[src/rtl/ones_run_reporter.sv]
// Measures each contiguous high run of the detector flag and queues {saturated, length}
// records in a small first-word-fall-through FIFO drained by a valid/ready handshake.
module ones_run_reporter #(
   parameter int CNT_W = 8,
   parameter int DEPTH = 4
) (
   input  logic             clk,
   input  logic             rst,
   input  logic             det,
   input  logic             rec_ready,
   output logic             rec_valid,
   output logic [CNT_W-1:0] rec_len,
   output logic             rec_sat,
   output logic             busy,
   output logic             overflow
);

   localparam int AW = $clog2(DEPTH);
   localparam logic [CNT_W-1:0] CNT_MAX = '1;
   localparam logic [CNT_W-1:0] CNT_ONE = CNT_W'(1);
   localparam logic [AW:0]      PTR_ONE = (AW+1)'(1);

   typedef struct packed {
      logic             sat;
      logic [CNT_W-1:0] len;
   } rec_t;

   typedef enum logic {IDLE, RUN} state_t;

   state_t           state, state_nxt;
   logic [CNT_W-1:0] run_cnt, run_cnt_nxt;
   logic             run_sat, run_sat_nxt;
   logic             push;
   rec_t             push_rec;

   // ---------------- run tracker ----------------
   always_ff @(posedge clk or posedge rst) begin
      if (rst) begin
         state   <= IDLE;
         run_cnt <= '0;
         run_sat <= 1'b0;
      end else begin
         state   <= state_nxt;
         run_cnt <= run_cnt_nxt;
         run_sat <= run_sat_nxt;
      end
   end

   always_comb begin
      state_nxt   = state;
      run_cnt_nxt = run_cnt;
      run_sat_nxt = run_sat;
      push        = 1'b0;
      case (state)
         IDLE: begin
            if (det) begin
               state_nxt   = RUN;
               run_cnt_nxt = CNT_ONE;
               run_sat_nxt = 1'b0;
            end
         end
         RUN: begin
            if (det) begin
               // Counter holds at max; the attempted increment marks the record saturated.
               if (run_cnt == CNT_MAX) run_sat_nxt = 1'b1;
               else                    run_cnt_nxt = run_cnt + CNT_ONE;
            end else begin
               push      = 1'b1;
               state_nxt = IDLE;
            end
         end
         default: state_nxt = IDLE;
      endcase
   end

   assign push_rec = '{sat: run_sat, len: run_cnt};

   // ---------------- record FIFO ----------------
   rec_t        mem [DEPTH];
   logic [AW:0] wr_ptr, rd_ptr;
   logic        empty, full, pop, wr_en, drop;
   rec_t        head;

   assign empty = (wr_ptr == rd_ptr);
   assign full  = (wr_ptr[AW] != rd_ptr[AW]) && (wr_ptr[AW-1:0] == rd_ptr[AW-1:0]);
   assign pop   = !empty && rec_ready;
   // When full, a same-cycle pop frees the slot the push lands in.
   assign wr_en = push && (!full || pop);
   assign drop  = push && full && !pop;

   always_ff @(posedge clk or posedge rst) begin
      if (rst) begin
         for (int i = 0; i < DEPTH; i++) mem[i] <= '0;
      end else if (wr_en) begin
         mem[wr_ptr[AW-1:0]] <= push_rec;
      end
   end

   always_ff @(posedge clk or posedge rst) begin
      if (rst) begin
         wr_ptr   <= '0;
         rd_ptr   <= '0;
         overflow <= 1'b0;
      end else begin
         if (wr_en) wr_ptr <= wr_ptr + PTR_ONE;
         if (pop)   rd_ptr <= rd_ptr + PTR_ONE;
         if (drop)  overflow <= 1'b1;
      end
   end

   // Outputs decode only flops: no path from det or rec_ready.
   assign head      = mem[rd_ptr[AW-1:0]];
   assign rec_valid = !empty;
   assign rec_len   = head.len;
   assign rec_sat   = head.sat;
   assign busy      = (state == RUN);

endmodule
[config.mk]
export PLATFORM = ihp-sg13g2
export DESIGN_NAME = ones_run_reporter
export DESIGN_NICKNAME = d
export VERILOG_FILES = /design/src/rtl/ones_run_reporter.sv
export SDC_FILE = /design/constraint.sdc
export NUM_CORES = 1
export LEC_CHECK = 0
export BUFFER_PORTS_ARGS = -buffer_cell sg13g2_buf_2
export CAP_MARGIN = 20
export CORE_AREA = 35 35 120 123
export CTS_CLUSTER_DIAMETER = 120
export DETAILED_ROUTE_END_ITERATION = 10
export DIE_AREA = 0 0 155 158
export GPL_ROUTABILITY_DRIVEN = 0
export HOLD_SLACK_MARGIN = 0.15
export PLACE_DENSITY = 0.88
export SLEW_MARGIN = 20
export SYNTH_ARGS = -nofsm -noshare
export SYNTH_HDL_FRONTEND = slang
export SYNTH_SLANG_ARGS = --single-unit
export TNS_END_PERCENT = 20
[constraint.sdc]
create_clock -name clk -period 2.4 [get_ports clk]
set_input_delay 0.24 -clock clk [delete_from_list [all_inputs] [get_ports clk]]
set_output_delay 0.24 -clock clk [all_outputs]
set_load 0.1 [all_outputs]
==> results of run 1 <==
-- report_power, final --
group / switching (mW) / total, mW / internal (mW)
combinational: 0.470 / 0.845 / 0.376
sequential: 0.110 / 1.57 / 1.46
clock: 0.179 / 0.321 / 0.142
total: 0.759 / 2.74 / 1.98
-- stage by stage --
stage | setup WS [ns] | area, µm² | instances
6_report | 0.718 | 4680 | 210
3_5_place_dp | 0.777 | 4520 | 197
4_1_cts | 0.689 | 4680 | 210
5_1_grt | 0.621 | 4680 | 210
3_3_place_gp | 0.875 | 4520 | 197
2_1_floorplan | 0.880 | 4390 | 176
-- cell usage after synthesis --
| master | number |
|---|---|
| a21o_1 | 2 |
| a21oi_1 | 5 |
| a22oi_1 | 2 |
| and2_1 | 1 |
| and3_1 | 2 |
| and4_1 | 1 |
| buf_1 | 6 |
| buf_2 | 1 |
| buf_4 | 3 |
| buf_8 | 2 |
| dfrbpq_1 | 53 |
| inv_1 | 4 |
| mux2_1 | 36 |
| mux4_1 | 9 |
| nand2_1 | 5 |
| nand2b_1 | 2 |
| nand3_1 | 4 |
| nand3b_1 | 1 |
| nand4_1 | 2 |
| nor2_1 | 10 |
| nor2b_1 | 4 |
| nor3_1 | 3 |
| nor4_1 | 3 |
| nor4_2 | 1 |
| o21ai_1 | 4 |
| or3_1 | 1 |
| xnor2_1 | 6 |
| xor2_1 | 3 |
-- layout by cell type, fill, tap and decap left out, types with 5 or more instances in the layout --
cell type,synthesis,layout
mux2_1,36,36
mux4_1,9,9
dfrbpq_1,53,53
a21oi_1,5,5
buf_4,3,9
nor2_1,10,10
xnor2_1,6,6
nand2_1,5,5
inv_1,4,7
buf_2,1,16
buf_1,6,17
-- per-layer routing --
layer | up-vias | wire [µm]
Metal1 | 757 | -
Metal2 | 709 | 3920
Metal5 | - | 3
Metal3 | 44 | 2810
Metal4 | 2 | 207
-- worst max-delay path by stage --
| stage | slack (ns) | to | depth (start not counted) |
|---|---|---|---|
| final | 0.72 | mem[21] | 7 |
| after global routing | 0.62 | rec_len[5] | 3 |
| after CTS | 0.69 | rec_len[5] | 3 |
| after detailed placement | 0.78 | mem[30] | 5 |
| after global placement | 0.88 | mem[29] | 5 |
| after floorplan | 0.88 | rd_ptr[2] | 5 |
-- timing repair --
| action | 4_1_cts | 5_1_grt |
|---|---|---|
| hold endpoints to repair | 1 | 0 |
| gates resized for setup | 0 | 0 |
| hold buffers | 1 | 0 |
| endpoints found under the setup margin | 0 | 0 |
-- layout make-up --
type | count | area [µm²] | area share, %
clock buffer | 9 | 131 | 2.79
clock inverter | 3 | 16.3 | 0.349
inverter | 4 | 21.8 | 0.465
multi-input combinational | 107 | 1630 | 34.9
sequential | 53 | 2600 | 55.4
timing repair buffer | 34 | 285 | 6.08
-- flip-flops by register name (all words and copies together), names as in the netlist --
signal / flops
busy: 1
mem: 36
overflow: 1
rd_ptr: 3
run_cnt: 8
run_sat: 1
wr_ptr: 3
-- worst reg2reg max path: stages, from the launching register on --
cell      delay [ns]
dfrbpq_1        0.32
xor2_1          0.19
nor4_2          0.11
nor4_1          0.38
buf_1           0.32
mux2_1          0.22
-- cells by family (layout without fill, tap and decap cells) --
logic type | Yosys count | in the layout | synth area share [%]
AO/OA/AOI/OAI | 13 | 13 | 2.93
XOR/XNOR | 9 | 9 | 2.97
flip-flops | 53 | 53 | 59.1
multiplexers | 45 | 45 | 22.7
buffers and inverters | 16 | 50 | 3.76
AND/OR/NAND/NOR | 40 | 40 | 8.59
==> reports/qor.csv, run 1 <==
stage,metric,value,unit
clock_network,CTS Buf Count,9,
worst_setup_path,r2r startpoint,rd_ptr[0],
sta,slew at the pin closest to its max-slew limit,0.420,ns
global_routing,GRT Total Usage,3.91,%
floorplanning,io pins,16,
cells_and_area,Syn-to-layout area delta,6.56,%
worst_setup_path,CP Capture Type,register,
floorplanning,Die W,155,µm
worst_setup_path,RR Endpoint,mem[35],
power,VDD IR max,4.56,mV
clock_network,Max Buffers Root-to-Sink,2,
sta,maximum clock rate,0.594,GHz
clock_network,CTS root buf,buf_4,
sta,setup violators final,0,
routing,drt wl/cell,33.1,µm
worst_setup_path,Worst Path Arrival,1.80,ns
clock_network,CTS tree,done,
sta,final hold slack,0.231,ns
routing,DR vias/cell,7.20,
sta,max-fanout violation count,0,
worst_setup_path,R2R Setup Slk,0.75,ns
worst_setup_path,CP startpoint kind,primary input,
synthesis,yosys warns,1,
place,Post-DP HPWL,5.23,mm
power,overall power,2.74,mW
sta,unrepaired setup endpoints after global routing,false,
sta,Setup TNS,0,ns
sta,post-route clock skew,0.00362,ns
clock_network,H-Tree Depth,3,
power,Leakage,177,nW
floorplanning,Initial Util,62.2,%
worst_setup_path,worst path cell trace,dlygate4sd3_1 > buf_2 > nor2b_1 > nand2_1 > nor3_1 > buf_1 > mux2_1,
power,power density of the placed cells,585,mW/mm²
job,Max Cap Violations,0,
global_routing,pin count of the biggest net entering global routing,9,
hold_path,HP Class,primary input to register,
global_routing,GRT Residual Overflow,0,
global_routing,Metal3 usage,5.75,%
clock_network,clock sink count,53,
worst_setup_path,Max stage delay on crit path,0.36,ns
worst_setup_path,cells on worst reg2reg path,5,
synthesis,mapped cell area,0.00439,mm²
hold_path,Worst Hold End,rd_ptr[1],
hold_path,hold path start,rec_ready,
cells_and_area,share of cells above drive strength 1,12.4,%
synthesis,number of unique standard cell types used by synthesis,28,
synthesis,Yosys top cell area share,59.1,%
worst_setup_path,top cell family by delay on the critical path,buffers and inverters,
global_routing,wire length of the first global-routing pass,10.6,mm
sta,minimum clock period,1.68,ns
floorplanning,area of the core,0.00707,mm²
worst_setup_path,Worst Path Max Fanout,8,
clock_network,Post-CTS Setup Bufs,0,
routing,DRT antenna net count,0,
cells_and_area,final core occ,66.3,%
worst_setup_path,Worst EP required,2.52,ns
synthesis,sequential area share after synthesis,59.1,%
synthesis,top cell type by total area after synthesis,dfrbpq_1,
routing,total routed wirelength,6.94,mm
worst_setup_path,crit path buf inv count,3,
hold_path,hold path depth,3,
synthesis,Synth Net Count,180,
place,IO Port Bufs,15,
routing,Vias,1512,
clock_network,Worst-path clk slew,0.05,ns
worst_setup_path,Worst Setup SP,det,
sta,Fin. Hold Viols,0,
outcome,status,finished clean,
cells_and_area,Fill cells,314,
floorplanning,Core Rows,22,
worst_setup_path,Setup Crit Path Kind,primary input to register,
clock_network,Clock Latency Late Sink,0.23,ns
routing,drc violations,0,
global_routing,GR Metal4 Demand/Resource,0.0184,%
cells_and_area,# nets final,213,
floorplanning,Die H,158,µm
synthesis,synthesized netlist cell count,176,
routing,Initial DRC Count,72,
worst_setup_path,crit path max-delay cell type,dlygate4sd3_1,
synthesis,ranking of synthesized cells by area,"dfrbpq_1 (59%), mux2_1 (15%), mux4_1 (7.8%)",
sta,relative slew slack,83.2,%
floorplanning,Total Die Area,0.0245,mm²
routing,First-pass DRT Iterations,5,
cells_and_area,antenna cell count,0,
global_routing,initial antenna violation count,0,
sta,Final Max Tran Viols,0,
sta,"Period Utilization, post-route",70.1,%
floorplanning,num tapcells,0,
synthesis,register bit total from synthesis,53,
global_routing,Metal2 usage,10.4,%
global_routing,vias in the first global route,1524,
global_routing,GR peak layer,Metal2,
synthesis,Syn Area/Cell,25.0,µm²
No activity file was read; power rests on OpenSTA's default activity.
==> run 2, diff against run 1 <==
CORE_AREA = 35 35 123 126   (was 35 35 120 123)
DIE_AREA = 0 0 158 161   (was 0 0 155 158)
PLACE_DENSITY = 0.83   (was 0.88)
clock period = 1.8 ns   (was 2.4 ns; I/O delays follow)
==> run 2 against run 1 <==
  * Core utilization is 4.3 points lower
  * Clock skew is 0.0020 ns higher
  * Via count decreased by 1.1%
==> reports/qor.csv, run 2 (synthesis results as in run 1) <==
stage,metric,value,unit,change
worst_setup_path,Worst EP required,1.62,ns,-0.90 ns
place,IO Port Bufs,15,,unchanged
floorplanning,Core Rows,23,,+4.5%
sta,maximum clock rate,0.660,GHz,
worst_setup_path,Max stage delay on crit path,0.30,ns,-0.06 ns
floorplanning,io pins,16,,unchanged
routing,Metal4 wire len,81,µm,-61%
routing,WL Metal2,3.98,mm,+1.6%
worst_setup_path,Setup Crit Path Kind,register to output port,,
clock_network,CTS Buf Count,9,,unchanged
sta,setup violators final,0,,unchanged
clock_network,Max Buffers Root-to-Sink,2,,unchanged
worst_setup_path,cells on worst reg2reg path,5,,unchanged
clock_network,H-Tree Depth,3,,unchanged
place,Post-DP HPWL,5.22,mm,about the same
hold_path,HP Class,primary input to register,,
routing,DRT antenna net count,0,,unchanged
sta,post-route clock skew,0.00564,ns,+0.00202 ns
routing,Vias,1496,,-1.1%
sta,unrepaired setup endpoints after global routing,false,,
cells_and_area,"non-filler cells, final",215,,+2.4%
routing,First-pass DRT Iterations,4,,-1
global_routing,GRT Residual Overflow,0,,unchanged
place,Place WS,0.317,ns,-0.460 ns
cells_and_area,"most common cell after layout, fill and taps aside",dfrbpq_1,,
global_routing,pin count of the biggest net entering global routing,9,,unchanged
hold_path,hold path depth,3,,unchanged
floorplanning,Die W,158,µm,+1.9%
cells_and_area,Syn-to-layout area delta,7.64,%,
cells_and_area,number of flip-flops in the largest register,36,,unchanged
clock_network,Clock Latency Late Sink,0.23,ns,about the same
worst_setup_path,worst path cell trace,buf_1 > xnor2_1 > nand3b_1 > buf_2,,
sta,minimum clock period,1.52,ns,
clock_network,hold_buf cts,0,,-1
floorplanning,Total Die Area,0.0254,mm²,+3.9%
worst_setup_path,Worst Path Max Fanout,7,,-1
clock_network,post_cts resized,0,,unchanged
floorplanning,Initial Util,57.5,%,-4.7 points
cells_and_area,most flop-heavy register,mem,,
global_routing,vias in the first global route,1641,,+7.7%
floorplanning,num tapcells,0,,unchanged
global_routing,GRT Total Usage,3.87,%,-0.039 points
sta,Fin. Hold Viols,0,,unchanged
global_routing,wire length of the first global-routing pass,11.1,mm,+4.2%
clock_network,clock sink count,53,,unchanged
global_routing,initial antenna violation count,0,,unchanged
worst_setup_path,crit path max-delay cell type,dfrbpq_1,,
sta,slew at the pin closest to its max-slew limit,0.429,ns,+0.00880 ns
routing,DR vias/cell,6.96,,-3.4%
routing,drt wl/cell,32.3,µm,-2.2%
sta,max-fanout violation count,0,,unchanged
routing,drc violations,0,,unchanged
cells_and_area,share of cells above drive strength 1,13.5,%,+1.1 points
place,dpl cells,203,,+3.0%
cells_and_area,# nets final,218,,+2.3%
routing,total routed wirelength,6.95,mm,+0.12%
sta,relative slew slack,82.9,%,-0.35 points
power,power density of the placed cells,775,mW/mm²,+33%
clock_network,Post-CTS Setup Bufs,0,,unchanged
cells_and_area,Regs by FF count,"mem (36), run_cnt (8)",,
worst_setup_path,CP Capture Type,output port,,
worst_setup_path,Worst Path Arrival,1.34,ns,-0.46 ns
sta,Setup WS post-layout,0.285,ns,-0.433 ns
sta,"Period Utilization, post-route",84.2,%,
power,Leakage,206,nW,+16%
sta,Setup TNS,0,ns,unchanged
clock_network,CTS tree,done,,
sta,Final Max Tran Viols,0,,unchanged
floorplanning,Die H,161,µm,+1.9%
power,VDD IR max,5.45,mV,+20%
routing,Initial DRC Count,68,,-5.6%
cells_and_area,most frequent cells in the layout,"dfrbpq_1 (53), mux2_1 (36), buf_1 (20)",,
routing,wire length on Metal3,2.88,mm,+2.7%
cells_and_area,antenna cell count,0,,unchanged
job,Max Cap Violations,0,,unchanged
floorplanning,area of the core,0.00764,mm²,+8.1%
outcome,status,finished clean,,
clock_network,CTS root buf,buf_4,,
worst_setup_path,CP startpoint kind,register,,
clock_network,Worst-path clk slew,0.05,ns,about the same
run 2: changes by cell type in the layout (fill, tap and decap cells not counted), sizes merged:
cell	change
buf	+6
dlygate4sd3	-1
run 2: path summary, 6_finish.rpt:
path | slack, ns | to | start
min in group asynchronous | 0.21 | mem[35] | rst
max reg2reg | 0.30 | mem[7] | rd_ptr[1]
min reg2reg | 0.29 | overflow | overflow
max in group asynchronous | 0.99 | mem[33] | rst
max | 0.28 | rec_valid | rd_ptr[0]
min | 0.17 | rd_ptr[0] | rec_ready
run 2: power by group:
group          total, mW  switching [mW]  internal, mW
clock              0.434           0.245         0.189
sequential          2.09           0.141          1.95
combinational       1.14           0.634         0.511
run 2: per-stage QoR:
step	power, mW	utilization, %	hold slack, ns	cell area [µm²]
2_1_floorplan	3.05	-	0.212	4390
3_3_place_gp	3.23	60.0	0.276	4580
3_5_place_dp	3.27	60.0	0.285	4580
4_1_cts	3.70	61.9	0.158	4730
5_1_grt	3.80	61.9	0.160	4730
6_report	3.67	61.9	0.169	4730
run 2: routing by layer:
layer	share of wire [%]	GRT usage [%]	vias to the layer above
Metal2	57	10.1	718
Metal4	1.2	0	0
Metal1	-	-	756
Metal3	41	5.78	22
Metal5	0	0	-
run 2: final cells by class:
cell class	instances	area [µm²]
clock inverter	3	16.3
multi-input combinational	107	1630
timing repair buffer	39	332
sequential	53	2600
clock buffer	9	131
inverter	4	21.8
fill	379	2910
run 2: worst max-delay path: cells and delay by family (launching register included):
| kind | cells | cell delay, ns |
|---|---|---|
| flip-flops | 1 | 0.30 |
| buffers and inverters | 2 | 0.47 |
| XOR/XNOR | 1 | 0.15 |
| AND/OR/NAND/NOR | 1 | 0.19 |
==> run 3, diff against run 2 <==
CORE_AREA = 35 35 128 131   (was 35 35 123 126)
DIE_AREA = 0 0 163 166   (was 0 0 158 161)
PLACE_DENSITY = 0.79   (was 0.83)
clock period = 1.37 ns   (was 1.8 ns; I/O delays follow)
==> run 3 against run 2 <==
  * Largest cell class unchanged
  * Critical path depth unchanged
  * Hold slack better by 0.12 ns
  * Worst setup slack got worse by 0.21 ns
  * Design area is 2.6% higher
  * Via count rose by 0.13%
==> reports/qor.csv, run 3 (synthesis results as in run 1) <==
stage,metric,value,unit,change
floorplanning,area of the core,0.00840,mm²,+10%
cells_and_area,FF+latch area,0.00260,mm²,unchanged
worst_setup_path,crit path buf inv count,3,,+1
hold_path,HP Class,register to register,,
routing,Initial DRC Count,78,,+15%
cells_and_area,"most common cell after layout, fill and taps aside",dfrbpq_1,,
worst_setup_path,r2r startpoint,busy,,
power,power density of the placed cells,1020,mW/mm²,+32%
global_routing,GRT Residual Overflow,0,,unchanged
sta,relative slew slack,90.9,%,+8.0 points
cells_and_area,number of flip-flops in the largest register,36,,unchanged
clock_network,CTS Buf Count,9,,unchanged
routing,drt wl/cell,31.4,µm,-2.8%
cells_and_area,Regs by FF count,"mem (36), run_cnt (8)",,
outcome,status,finished clean,,
sta,setup violators final,0,,unchanged
global_routing,pin count of the biggest net entering global routing,9,,unchanged
sta,Final Max Tran Viols,0,,unchanged
clock_network,Max Buffers Root-to-Sink,2,,unchanged
power,overall power,4.96,mW,+35%
cells_and_area,share of cells above drive strength 1,15.4,%,+1.9 points
worst_setup_path,Worst Path Max Fanout,7,,unchanged
worst_setup_path,crit path max-delay cell type,mux4_1,,
sta,minimum clock period,1.30,ns,
floorplanning,Total Die Area,0.0271,mm²,+6.4%
routing,Vias,1498,,+0.13%
worst_setup_path,RR Endpoint,mem[24],,
floorplanning,io pins,16,,unchanged
cells_and_area,footprint of the multi-input gates,0.00163,mm²,unchanged
worst_setup_path,worst path cell trace,buf_2 > buf_8 > mux4_1 > buf_2,,
sta,post-route clock skew,0.00871,ns,+0.00307 ns
routing,DRT antenna net count,0,,unchanged
sta,max-fanout violation count,0,,unchanged
global_routing,wire length of the first global-routing pass,10.9,mm,-1.6%
place,IO Port Bufs,15,,unchanged
clock_network,CTS tree,done,,
floorplanning,Initial Util,52.3,%,-5.3 points
worst_setup_path,Worst EP required,1.23,ns,-0.39 ns
worst_setup_path,Setup Crit Path Kind,register to output port,,
hold_path,Worst Hold End,wr_ptr[2],,
sta,Setup TNS,0,ns,unchanged
clock_network,Worst-path clk slew,0.05,ns,about the same
sta,"Period Utilization, post-route",94.7,%,
worst_setup_path,cells on worst reg2reg path,5,,unchanged
sta,maximum clock rate,0.771,GHz,
cells_and_area,antenna cell count,0,,unchanged
floorplanning,num tapcells,0,,unchanged
place,Post-DP HPWL,5.10,mm,-2.4%
worst_setup_path,CP Capture Type,output port,,
floorplanning,Die H,166,µm,+3.1%
sta,unrepaired setup endpoints after global routing,false,,
clock_network,Clock Latency Late Sink,0.24,ns,about the same
job,Max Cap Violations,0,,unchanged
worst_setup_path,CP startpoint kind,register,,
clock_network,H-Tree Depth,3,,unchanged
clock_network,clock sink count,53,,unchanged
routing,drc violations,0,,unchanged
global_routing,initial antenna violation count,0,,unchanged
cells_and_area,most frequent cells in the layout,"dfrbpq_1 (53), mux2_1 (36), buf_2 (19), buf_1 (19), buf_4 (12)",,
global_routing,GRT Total Usage,3.54,%,-0.33 points
routing,total routed wirelength,6.95,mm,about the same
cells_and_area,final core occ,57.8,%,-4.2 points
power,VDD IR max,12.5,mV,+130%
sta,slew at the pin closest to its max-slew limit,0.229,ns,-0.200 ns
cells_and_area,Fill cells,401,,+5.8%
global_routing,vias in the first global route,1574,,-4.1%
worst_setup_path,CP dominant cell by count,buf_2,,
hold_path,hold path start,wr_ptr[2],,
worst_setup_path,Max stage delay on crit path,0.23,ns,-0.07 ns
floorplanning,Die W,163,µm,+3.2%
worst_setup_path,Worst Path Arrival,1.16,ns,-0.18 ns
hold_path,hold path depth,1,,-2
worst_setup_path,R2R Setup Slk,0.11,ns,-0.19 ns
sta,Fin. Hold Viols,0,,unchanged
power,Leakage,255,nW,+24%
cells_and_area,most flop-heavy register,mem,,
cells_and_area,Syn-to-layout area delta,10.4,%,
cells_and_area,# nets final,224,,+2.8%
routing,DR vias/cell,6.78,,-2.6%
clock_network,CTS root buf,buf_4,,
worst_setup_path,top cell family by delay on the critical path,buffers and inverters,,
floorplanning,Core Rows,24,,+4.3%
routing,First-pass DRT Iterations,4,,unchanged
run 3: repair_timing:
action	4_1_cts	5_1_grt
hold endpoints to repair	5	0
setup buffers	0	2
gates resized for setup	1	4
hold buffers	2	0
endpoints found under the setup margin	6	13
run 3: report_power, final:
group,switching (mW),internal (mW)
clock network,0.324,0.249
logic,0.880,0.796
registers,0.151,2.56
total,1.35,3.60
run 3: worst max path at each step:
stage	from	end	slack [ns]	depth (start not counted)
global route	rd_ptr[0]	rec_len[6]	0.002	4
CTS	rd_ptr[1]	rec_len[7]	0.01	4
floorplan	rd_ptr[0]	rd_ptr[2]	-0.14	5
global placement	wr_ptr[1]	mem[16]	0.20	5
detailed placement	wr_ptr[1]	mem[35]	0.13	5
finish	rd_ptr[0]	rec_len[4]	0.07	4
run 3: final cells by class:
class                   instances  area share [%]
inverters                       4           0.449
multi-input cells             107            33.6
flip-flops and latches         53            53.5
clock buffers                   9            2.69
clock inverters                 3           0.336
repair buffers                 45            9.38
run 3: metrics by stage:
stage / hold WS (ns) / cell area, µm² / cells / setup slack [ns]
floorplan: 0.169 / 4390 / 176 / -0.135
global placement: 0.275 / 4640 / 205 / 0.195
detailed placement: 0.282 / 4640 / 205 / 0.126
CTS: 0.297 / 4820 / 219 / 0.0138
global route: 0.306 / 4850 / 221 / 0.00165
finish: 0.294 / 4850 / 221 / 0.0731
run 3: metal layers:
layer	up-vias	share of wire (%)	track usage [%]	wire, µm
Metal1	772	-	-	-
Metal2	706	59	9.60	4120
Metal3	20	40	5.00	2760
Metal4	0	0.98	0	68
Metal5	-	0	0	0
